===== src/rtl/sobel_pkg.sv =====
`default_nettype none
// ==========================================================================
// sobel_pkg : shared widths and types for the Sobel pixel datapath
// Rev 1.0
// ==========================================================================
package sobel_pkg;

    localparam int PIXEL_W = 24;
    localparam int WORD_W  = 32;
    localparam int NUM_PIX = 4;

    typedef logic [PIXEL_W-1:0] pixel_t;

    typedef enum logic [1:0] {
        W0 = 2'd0,
        W1 = 2'd1,
        W2 = 2'd2
    } word_idx_t;

endpackage : sobel_pkg
`default_nettype wire


===== src/rtl/pre_gray_scale_if.sv =====
`default_nettype none
// ==========================================================================
// pre_gray_scale_if : word stream in, four parallel pixels out
// Rev 1.0
// ==========================================================================
interface pre_gray_scale_if;
    import sobel_pkg::*;

    logic [WORD_W-1:0]         read_word;
    logic                      start_en;
    logic                      store_en;
    pixel_t [NUM_PIX-1:0]      out_pixels;
    logic                      gray_en;

    modport master (
        output read_word, start_en, store_en,
        input  out_pixels, gray_en
    );

    modport slave (
        input  read_word, start_en, store_en,
        output out_pixels, gray_en
    );

endinterface : pre_gray_scale_if
`default_nettype wire


===== src/rtl/pre_gray_scale.sv =====
`default_nettype none
// ==========================================================================
// pre_gray_scale : repacks three 32-bit words into four 24-bit RGB pixels
// Rev 1.0
// ==========================================================================
module pre_gray_scale
    import sobel_pkg::*;
(
    input  wire               clk,
    input  wire               n_rst,
    pre_gray_scale_if.slave   bus
);

    word_idx_t              widx_q, widx_d;
    logic [15:0]            hold_q, hold_d;
    pixel_t [NUM_PIX-1:0]   pix_q,  pix_d;

    always_ff @(posedge clk or negedge n_rst) begin
        if (!n_rst) begin
            widx_q <= W0;
            hold_q <= '0;
            pix_q  <= '0;
        end else begin
            widx_q <= widx_d;
            hold_q <= hold_d;
            pix_q  <= pix_d;
        end
    end

    always_comb begin
        widx_d = widx_q;
        hold_d = hold_q;
        pix_d  = pix_q;
        if (bus.start_en) begin
            // start wins over a coincident store; the word is dropped
            widx_d = W0;
            hold_d = '0;
            pix_d  = '0;
        end else if (bus.store_en) begin
            case (widx_q)
                W0: begin
                    pix_d[3]    = bus.read_word[31:8];
                    hold_d[7:0] = bus.read_word[7:0];
                    widx_d      = W1;
                end
                W1: begin
                    pix_d[2] = {hold_q[7:0], bus.read_word[31:16]};
                    hold_d   = bus.read_word[15:0];
                    widx_d   = W2;
                end
                W2: begin
                    pix_d[1] = {hold_q, bus.read_word[31:24]};
                    pix_d[0] = bus.read_word[23:0];
                    widx_d   = W0;
                end
                default: widx_d = W0;
            endcase
        end
    end

    assign bus.out_pixels = pix_q;
    assign bus.gray_en    = bus.store_en & ~bus.start_en & (widx_q == W2);

endmodule : pre_gray_scale
`default_nettype wire


===== src/flat_wrapper.sv =====
// flat-port wrapper written by rule: the top's interface ports become plain ports
module pre_gray_scale_flat import sobel_pkg::*;
  (clk, n_rst, bus_read_word, bus_start_en, bus_store_en, bus_out_pixels, bus_gray_en);
  pre_gray_scale_if bus_i ();
  input  wire clk;
  input  wire n_rst;
  input wire logic [$bits(bus_i.read_word)-1:0] bus_read_word;
  input wire logic [$bits(bus_i.start_en)-1:0] bus_start_en;
  input wire logic [$bits(bus_i.store_en)-1:0] bus_store_en;
  output wire logic [$bits(bus_i.out_pixels)-1:0] bus_out_pixels;
  output wire logic [$bits(bus_i.gray_en)-1:0] bus_gray_en;
  assign bus_i.read_word = bus_read_word;
  assign bus_i.start_en = bus_start_en;
  assign bus_i.store_en = bus_store_en;
  assign bus_out_pixels = bus_i.out_pixels;
  assign bus_gray_en = bus_i.gray_en;
  pre_gray_scale u_core (.clk(clk), .n_rst(n_rst), .bus(bus_i));
endmodule

===== config.mk =====
export PLATFORM = asap7
export DESIGN_NAME = pre_gray_scale_flat
export DESIGN_NICKNAME = d
export VERILOG_FILES = /design/src/rtl/sobel_pkg.sv /design/src/rtl/pre_gray_scale_if.sv /design/src/rtl/pre_gray_scale.sv /design/src/flat_wrapper.sv
export SDC_FILE = /design/constraint.sdc
export NUM_CORES = 1
export LEC_CHECK = 0
export BUFFER_PORTS_ARGS = -buffer_cell BUFx4_ASAP7_75t_R
export CORE_ASPECT_RATIO = 0.5
export CORE_MARGIN = 1
export CORE_UTILIZATION = 56
export CORNER = BC
export DETAILED_ROUTE_END_ITERATION = 6
export PLACE_DENSITY = 0.9
export SLEW_MARGIN = 25
export SYNTH_ARGS = -nofsm -noshare
export SYNTH_HDL_FRONTEND = slang
export SYNTH_SLANG_ARGS = --single-unit

===== constraint.sdc =====
# times in ps, capacitances in fF
create_clock -name clk -period 210 [get_ports clk]
set_input_delay 42 -clock clk [delete_from_list [all_inputs] [get_ports clk]]
set_output_delay 42 -clock clk [all_outputs]
set_load 5 [all_outputs]

==> qor.txt, run 1 <==
status: completed
fmax: 4850 MHz
ys async rst share: 100%
final hold slack: 6.51 ps
first-pass GRT wire length: 2850 microns
Synth Instances: 551
GR Layer Usage M4: 3.52%
sequential cell area fraction in the yosys report: 54.0%
Pleak: 0.0574 uW
delay-heaviest family, CP: flip-flops
critical path class: flip-flop to primary output
Final setup viols: 0
RSZ-0062 raised after global routing: yes
post-synth top area share: 54.0%
First-pass DRT Iterations: 4
clock sink total: 114
clk_skew: 3.40 ps
endpoint type of the worst setup path: primary output
worst r2r src: u_core.widx_q[1]$_DFFE_PN0P_
sequential share of power: 29.0%
CTS tree: done
Rel. slew slack: 75.7%
clock latency on the worst-skew pair: 60 ps
crit path max fanout: 2
Vias per Instance: 6.96
M3 Usage GRT: 22.3%
DRT iter0 DRCs: 210
CP Buf/Inv Count: 1
diode count: 0
Slew Viols, Final: 0
port buffer count: 132
die width: 18.9 microns
Syn Std Cell Area: 80.1 sq um
Final min period: 206 ps
CTS buffer count: 17
starting density of the core: 56.8%
Mean Syn Cell Area: 0.145 sq um
Comb pwr share: 17.8%
All-Layer GR Usage: 11.2%
largest net degree at the start of global routing: 49
crit path launch type: flip-flop
critical path's slowest cell: DFFASRHQNx1
gr busiest metal: M2
post-route setup slack: 3.93 ps
P per Cell Area: 18100 nW/um^2
Fill cells: 670
via count: 6070
min-delay worst type: primary input to flip-flop
GPL Wtd Cong: 0.551
Clock transition at path regs: 11 ps
Clock Power Share: 53.1%
htree depth: 4
maximum vdd drop: 7200 uV
Final nets: 833
post-DP HPWL: 1210 microns
total grt overflow: 0
GRT M2 Usage: 25.5%
Sw Pwr: 588 uW
clock buffer depth: 2
longest individual stage delay on the worst path: 49 ps
Sw Share: 31.3%
die area: 198 sq um
largest cells by area after synthesis: DFFASRHQNx1 54%, OA211x2 12%, INVx1 6.6%
total power: 1880 uW
Hold Vio Cnt, Final: 0
Multi-input gate area: 26.7 sq um
DRC: 0
number of global-route vias before repair: 5616
Core Util, Final: 73.7%
fraction of layout cells with a size suffix above 1: 41.2%
Synth warnings: 1
Yosys cell types: 24
Reg area: 43.2 sq um
average wire per standard cell: 2.04 microns
ys flop type: DFFASRHQNx1
# IOs: 133
hold_sp: bus_read_word[5]
Clk Tree Root Cell: BUFx4
Tcrit/Tclk final: 98.1%
Routed WL: 1780 microns
cell-internal power: 1290 uW
Die H: 10.5 microns
Core Area: 141 sq um
r2r setup slk: 22 ps
Post-DRT Antenna Nets: 0
top cell type by total area after synthesis: DFFASRHQNx1
Worst Path Required: 168 ps
flops & latches, synth: 114
Least-Margin Pin Slew: 77.8 ps
crit-path cells: NAND2x2, NOR2x2, AND2x4, BUFx6f
Layout Area Growth over Synthesis: 29.8%
# rows: 31
Worst Path Arrival: 164 ps
Worst Setup SP: u_core.widx_q[0]$_DFFE_PN0P_
# Max-Cap Violations: 0
DP Worst Slack: 36.3 ps
[cell usage in the layout, fill, tap and decap left out, drive strengths merged]
cell type	netlist	routed
OA21	2	2
BUF	48	184
NAND3	1	1
AO21	72	72
OR3	24	24
DFFASRHQN	114	114
OR4	8	8
AND3	25	25
OAI21	8	8
OA211	80	80
NOR2	4	4
NAND2	10	10
TIEHI	1	114
AND2	25	25
OR2	8	8
INV	121	131
[registers in the layout, summed over array words and instances (netlist names)]
name,flops
u_core.hold_q,16
u_core.widx_q,2
u_core.bus.out_pixels,96
[power by group through the flow]
stage	Sequential (uW)	Combinational, uW	Clock [uW]
detailed placement	558	326	0
floorplan	555	233	0
global route	548	350	1030
finish	546	335	999
CTS	547	333	1000
global placement	557	324	0
[kinds of logic after synthesis]
family,after synthesis,share of synthesized area (%)
AND/OR/NAND/NOR,105,12.0
buffers and inverters,169,12.7
AO/OA/AOI/OAI,162,21.3
other,1,0.0546
flip-flops,114,54.0
[cell usage after synthesis, types with 7 or more instances]
cell type      n
OA211x2       80
OAI21x1        8
OR3x1         24
AO21x1        52
OR4x1          8
BUFx3          7
BUFx2         30
AO21x2        20
DFFASRHQNx1  114
NAND2x1        8
OR2x2          8
INVx1        120
AND2x2        25
AND3x1        25
[area by class of cell]
class / count / share of cell area, %
Timing Repair Buffer: 162 / 15.9
Tie cell: 114 / 4.80
Sequential cell: 114 / 41.6
Clock buffer: 22 / 4.31
Tap cell: 62 / 1.74
Clock inverter: 10 / 0.814
Multi-Input combinational cell: 267 / 25.7
Inverter: 121 / 5.12
[metrics by stage]
step                TNS [ps]  std cells  instance area [sq um]
floorplan                  0        664                   85.0
global placement           0        830                   97.7
finish                     0        872                    104
global route           -1.32        872                    104
CTS                        0        870                    104
detailed placement         0        830                   97.7
[worst reg2reg max path, stage delays in order (launching register included)]
cell         delay (ps)
DFFASRHQNx1          45
BUFx3                18
BUFx3                14
NAND2x2              23
NOR2x2               32
BUFx6f               26
AO21x1               23
[routing by layer]
layer	up-vias	wire length [microns]	part of all wire (%)
M7	-	0	0
M6	0	0	0
M5	0	84	4.7
M4	113	248	14
M3	541	877	49
M2	3236	566	32
M1	2180	-	-
[path summary, 6_finish.rpt]
kind                                                    endpoint  depth (start not counted)
setup / recovery                                     bus_gray_en                          4
hold / removal                      u_core.hold_q[5]$_DFFE_PN0P_                          2
setup reg to reg                   u_core.hold_q[15]$_DFFE_PN0P_                          6
hold reg to reg             u_core.bus.out_pixels[0]$_DFFE_PN0P_                          2
max in group asynchronous  u_core.bus.out_pixels[45]$_DFFE_PN0P_                          4
min in group asynchronous  u_core.bus.out_pixels[81]$_DFFE_PN0P_                          3
[repair_timing]
action	CTS	global route
hold buffers	1	1
gates resized for setup	1	2
setup endpoints to repair	1	1
cloned	1	0
hold endpoints to repair	28	3
pin swaps	2	2
setup buffers	6	1
Power figures use the tool's default switching activity.
==> inputs of run 2 (changes only) <==
--- a/config.mk
+++ b/config.mk
@@ -6,11 +6,14 @@
 export NUM_CORES = 1
 export LEC_CHECK = 0
 export BUFFER_PORTS_ARGS = -buffer_cell BUFx4_ASAP7_75t_R
+export CAP_MARGIN = 40
 export CORE_ASPECT_RATIO = 0.5
 export CORE_MARGIN = 1
 export CORE_UTILIZATION = 56
 export CORNER = BC
+export CTS_BUF_LIST = BUFx4_ASAP7_75t_R BUFx8_ASAP7_75t_R BUFx16f_ASAP7_75t_R
 export DETAILED_ROUTE_END_ITERATION = 6
+export HOLD_SLACK_MARGIN = 3.0
 export PLACE_DENSITY = 0.9
 export SLEW_MARGIN = 25
 export SYNTH_ARGS = -nofsm -noshare
==> qor.txt, run 2 (synthesis results as in run 1) <==
total power: 2130 uW (+13%)
clock sink total: 114 (unchanged)
most frequent cells in the layout: 132 x BUFx4, 120 x INVx1, 114 x DFFASRHQNx1, 114 x TIEHIx1, 80 x OA211x2
GRT M2 Usage: 26.0% (+0.49 points)
Layout Area Growth over Synthesis: 35.5%
min-delay worst type: primary input to flip-flop
Least-Margin Pin Slew: 98.2 ps (+20.5 ps)
number of global-route vias before repair: 6024 (+7.3%)
critical path's slowest cell: DFFASRHQNx1
Worst Path Required: 168 ps (about the same)
gr busiest metal: M2
Clock transition at path regs: 10 ps (about the same)
Clk Tree Root Cell: BUFx4
Routed WL: 1900 microns (+6.7%)
CTS tree: done
starting density of the core: 56.8% (unchanged)
GPL Wtd Cong: 0.551 (unchanged)
commonest non-fill, non-tap cell in the layout: BUFx4
cell depth of the worst hold path: 5 (+3)
Slew Viols, Final: 0 (unchanged)
post-DP HPWL: 1210 microns (unchanged)
fraction of layout cells with a size suffix above 1: 44.4% (+3.2 points)
r2r setup slk: 10 ps (-12 ps)
status: finished with violations
Pleak: 0.0609 uW (+6.0%)
htree depth: 4 (unchanged)
crit path max fanout: 2 (unchanged)
via count: 6390 (+5.3%)
Die H: 10.5 microns (unchanged)
total grt overflow: 0 (unchanged)
Worst Path Arrival: 180 ps (+16 ps)
die area: 198 sq um (unchanged)
failing checks: negative setup slack
hold_sp: bus_read_word[4]
worst r2r src: u_core.widx_q[1]$_DFFE_PN0P_
Final min period: 222 ps (+15.6 ps)
M3 Usage GRT: 25.4% (+3.1 points)
first-pass GRT wire length: 3050 microns (+7.0%)
First-pass DRT Iterations: 4 (unchanged)
fmax: 4510 MHz (-7.0%)
port buffer count: 132 (unchanged)
DRT iter0 DRCs: 236 (+12%)
largest net degree at the start of global routing: 49 (unchanged)
Final setup viols: 1 (+1)
clock buffer depth: 2 (unchanged)
Crit Reg-Reg Endpoint: u_core.bus.out_pixels[2]$_DFFE_PN0P_
total negative slack: -11.7 ps (-11.7 ps)
diode count: 0 (unchanged)
Worst R2R Path Depth: 7 (+1)
crit-path cells: NAND2x2, NOR2x2, AND2x4, BUFx6f
clk_skew: 4.80 ps (+1.39 ps)
Hold Vio Cnt, Final: 0 (unchanged)
endpoint type of the worst setup path: primary output
RSZ-0062 raised after global routing: yes
maximum vdd drop: 9310 uV (+29%)
die width: 18.9 microns (unchanged)
Rel. slew slack: 69.3% (-6.4 points)
crit path launch type: flip-flop
DRC: 0 (unchanged)
average wire per standard cell: 2.07 microns (+1.4%)
All-Layer GR Usage: 12.0% (+0.82 points)
# rows: 31 (unchanged)
post-route setup slack: -11.7 ps (-15.6 ps)
max reg flops: 96 (unchanged)
# IOs: 133 (unchanged)
# Max-Cap Violations: 0 (unchanged)
Final nets: 879 (+5.5%)
Core Area: 141 sq um (unchanged)
Hold EP: u_core.bus.out_pixels[4]$_DFFE_PN0P_
longest individual stage delay on the worst path: 48 ps (about the same)
Fill cells: 590 (-12%)
P per Cell Area: 19700 nW/um^2 (+8.6%)
CTS buffer count: 17 (unchanged)
GR Layer Usage M4: 3.23% (-0.29 points)
Post-DRT Antenna Nets: 0 (unchanged)
Tcrit/Tclk final: 106% (+7.4 points)
Vias per Instance: 6.96 (about the same)
critical path class: flip-flop to primary output
clock latency on the worst-skew pair: 77 ps (+17 ps)
-- run 2: worst max-delay path by stage --
stage                     cells past startpoint                         start                                    end  slack (ps)
after floorplan                               6  u_core.widx_q[0]$_DFFE_PN0P_                            bus_gray_en          28
after global placement                        5                  bus_start_en   u_core.bus.out_pixels[9]$_DFFE_PN0P_          38
after detailed placement                      5                  bus_store_en  u_core.bus.out_pixels[48]$_DFFE_PN0P_          36
after CTS                                     4  u_core.widx_q[0]$_DFFE_PN0P_                            bus_gray_en         -12
after global routing                          4  u_core.widx_q[0]$_DFFE_PN0P_                            bus_gray_en         -16
final                                         4  u_core.widx_q[0]$_DFFE_PN0P_                            bus_gray_en         -12
-- run 2: where the power goes --
| group | internal, uW | switching (uW) | leakage, uW |
|---|---|---|---|
| registers | 534 | 13.1 | 0.0117 |
| logic | 148 | 207 | 0.0430 |
| clock network | 796 | 434 | 0.00620 |
| total | 1480 | 655 | 0.0609 |
-- run 2: timing repair --
item                       4_1_cts  5_1_grt
pin swaps                        2        2
setup endpoints to repair        1        2
hold buffers                    48        0
cloned                           1        0
setup buffers                    6        1
hold endpoints to repair       118        0
resized for setup                3        1
-- run 2: worst max-delay path, delay by kind of cell, from the launching register on --
family,cells,cell delay (ps)
and+or+nand+nor,3,41
DFF,1,48
buffers and inverters,1,13
-- run 2: area by class of cell --
type / count / area, sq um / area share (%)
clock inverter: 14 / 1.08 / 0.994
tap: 62 / 1.81 / 1.67
clock buffer: 18 / 5.41 / 4.99
multi-input combinational: 267 / 26.7 / 24.6
inverter: 121 / 5.32 / 4.91
tie: 114 / 4.99 / 4.60
sequential: 114 / 43.2 / 39.8
timing repair buffer: 208 / 19.9 / 18.4
-- run 2: per-stage QoR --
stage          setup WS, ps  utilization, %  hold WS [ps]  std cells  instance area (sq um)
6_report              -11.7            76.9          4.43        918                    108
5_1_grt               -16.2            76.9          5.48        918                    108
4_1_cts               -11.7            76.9          3.32        917                    108
3_5_place_dp           36.3            69.3          51.2        830                   97.7
3_3_place_gp           38.0            69.3          52.1        830                   97.7
2_1_floorplan          28.5               -          25.1        664                   85.0
-- run 2: metal layers --
layer | vias to the layer above | routed length (microns)
M1 | 2272 | -
M2 | 3403 | 597
M3 | 597 | 971
M4 | 118 | 241
M5 | 0 | 86
M6 | 0 | 0
M7 | - | 0
==> inputs of run 3 (changes only) <==
--- a/config.mk
+++ b/config.mk
@@ -14,7 +14,7 @@
 export CTS_BUF_LIST = BUFx4_ASAP7_75t_R BUFx8_ASAP7_75t_R BUFx16f_ASAP7_75t_R
 export DETAILED_ROUTE_END_ITERATION = 6
 export HOLD_SLACK_MARGIN = 3.0
-export PLACE_DENSITY = 0.9
+export PLACE_DENSITY = 0.82
 export SLEW_MARGIN = 25
 export SYNTH_ARGS = -nofsm -noshare
 export SYNTH_HDL_FRONTEND = slang
==> qor.txt, run 3 (synthesis results as in run 1) <==
All-Layer GR Usage: 11.7% (-0.33 points)
Fill cells: 653 (+11%)
sequential share of power: 25.6% (about the same)
htree depth: 4 (unchanged)
# IOs: 133 (unchanged)
fraction of layout cells with a size suffix above 1: 44.3% (-0.065 points)
commonest non-fill, non-tap cell in the layout: BUFx4
Clk Tree Root Cell: BUFx4
Reg area: 43.2 sq um (unchanged)
Clock transition at path regs: 10 ps (about the same)
Post-DRT Antenna Nets: 0 (unchanged)
failing checks: negative setup slack
cell-internal power: 1500 uW (+1.7%)
number of global-route vias before repair: 5935 (-1.5%)
Final setup viols: 1 (unchanged)
P per Cell Area: 19600 nW/um^2 (-0.16%)
Worst Setup SP: u_core.widx_q[0]$_DFFE_PN0P_
# Max-Cap Violations: 0 (unchanged)
DRT iter0 DRCs: 193 (-18%)
Worst R2R Path Depth: 5 (-2)
Final min period: 223 ps (+1.62 ps)
First-pass DRT Iterations: 4 (unchanged)
DRC: 0 (unchanged)
CTS buffer count: 17 (unchanged)
hold_sp: bus_store_en
total power: 2130 uW (about the same)
GPL Wtd Cong: 0.551 (about the same)
# rows: 31 (unchanged)
diode count: 0 (unchanged)
final hold slack: 8.54 ps (+4.10 ps)
post-route setup slack: -13.3 ps (-1.62 ps)
Layout Area Growth over Synthesis: 35.8%
Worst Path Required: 168 ps (about the same)
Inst Count DP: 829 (-0.12%)
status: finished with violations
max reg flops: 96 (unchanged)
clock sink total: 114 (unchanged)
Clock Power Share: 57.6% (about the same)
die width: 18.9 microns (unchanged)
Least-Margin Pin Slew: 129 ps (+31.1 ps)
endpoint type of the worst setup path: primary output
post-DP HPWL: 1190 microns (-1.0%)
Worst Path Arrival: 181 ps (+2 ps)
via count: 6451 (+0.95%)
fmax: 4480 MHz (-0.73%)
worst r2r src: u_core.widx_q[1]$_DFFE_PN0P_
port buffer count: 132 (unchanged)
Pleak: 0.0610 uW (+0.26%)
Core Area: 141 sq um (unchanged)
DP Worst Slack: 26.7 ps (-9.62 ps)
r2r setup slk: 10 ps (about the same)
Crit Reg-Reg Endpoint: u_core.bus.out_pixels[71]$_DFFE_PN0P_
cell depth of the worst hold path: 4 (-1)
min-delay worst type: primary input to flip-flop
maximum vdd drop: 9400 uV (+0.91%)
crit path max fanout: 2 (unchanged)
average wire per standard cell: 2.03 microns (-1.5%)
critical path class: flip-flop to primary output
largest net degree at the start of global routing: 79 (+61%)
most frequent cells in the layout: 135 x BUFx4, 120 x INVx1, 114 x DFFASRHQNx1, 114 x TIEHIx1, 80 x OA211x2
Tcrit/Tclk final: 106% (+0.77 points)
clock buffer depth: 2 (unchanged)
Slew Viols, Final: 0 (unchanged)
Hold Vio Cnt, Final: 0 (unchanged)
total grt overflow: 0 (unchanged)
Hold EP: u_core.widx_q[1]$_DFFE_PN0P_
Sw Pwr: 630 uW (-3.7%)
CTS tree: done
non-filler instance count after layout: 917 (-0.11%)
Vias per Instance: 7.03 (+1.1%)
starting density of the core: 56.8% (unchanged)
RSZ-0062 raised after global routing: yes
Die H: 10.5 microns (unchanged)
clk_skew: 7.50 ps (+2.70 ps)
Comb pwr share: 16.8% (about the same)
Sw Share: 29.5% (-1.2 points)
crit path launch type: flip-flop
Rel. slew slack: 59.6% (-9.7 points)
clock latency on the worst-skew pair: 79 ps (+2 ps)
Final nets: 878 (-0.11%)
first-pass GRT wire length: 2950 microns (-3.2%)
Routed WL: 1870 microns (-1.6%)
Multi-input gate area: 26.7 sq um (unchanged)
die area: 198 sq um (unchanged)
==> run 3: cell types whose count changed in the layout (fill, tap and decap cells not counted) <==
cell,delta
BUFx4f,-1
INVx5,-3
INVx4,+1
BUFx4,+3
INVx2,+2
BUFx3,-1
INVx3,-3
BUFx24,+1
==> run 3: worst max path at each step <==
stage,to,slack [ps],cells past startpoint
finish,bus_gray_en,-13,4
global placement,u_core.bus.out_pixels[14]$_DFFE_PN0P_,28,5
detailed placement,u_core.bus.out_pixels[70]$_DFFE_PN0P_,27,4
CTS,bus_gray_en,-12,4
floorplan,bus_gray_en,28,6
global route,bus_gray_en,-18,4
==> run 3: metrics by stage <==
stage / TNS, ps / instance area (sq um) / util [%]
after global routing: -18.5 / 109 / 77.1
after detailed placement: 0 / 97.9 / 69.5
final: -13.3 / 109 / 77.1
after floorplan: 0 / 85.0 / -
after global placement: 0 / 97.9 / 69.5
after CTS: -12.2 / 109 / 77.0
==> run 3: cell type report <==
class,instances,area share (%)
repair buffers,207,18.6
tie cells,114,4.59
well taps,62,1.66
clock buffers,21,5.26
flip-flops and latches,114,39.8
multi-input cells,267,24.6
inverters,121,4.90
clock inverters,11,0.697
==> run 3: power by group through the flow <==
stage | Combinational [uW] | Sequential (uW) | Clock (uW)
floorplan | 233 | 555 | 0
global placement | 328 | 557 | 0
detailed placement | 330 | 557 | 0
CTS | 356 | 547 | 1230
global route | 372 | 548 | 1260
finish | 358 | 547 | 1230
==> run 3: worst max-delay path, cell delays in order, from the launching register on <==
cell and delay [ps]:
DFFASRHQNx1 49, NAND2x2 17, NOR2x2 10, AND2x4 15, BUFx6f 13
==> run 3: routing by layer <==
metal	wire [microns]	share of wire [%]	track usage (%)	vias to the layer above
M7	0	0	0	-
M6	0	0	0	0
M5	77	4.1	3.78	0
M4	259	14	3.62	99
M3	922	49	23.7	621
M2	606	32	26.5	3461
M1	-	-	-	2270
==> run 3: what timing repair did <==
| action | CTS | global route |
|---|---|---|
| gates resized for setup | 3 | 0 |
| pin swaps | 2 | 2 |
| hold buffers | 48 | 0 |
| endpoints found under the hold margin | 139 | 0 |
| setup buffers | 6 | 1 |
| cloned | 1 | 0 |
| setup endpoints to repair | 1 | 1 |
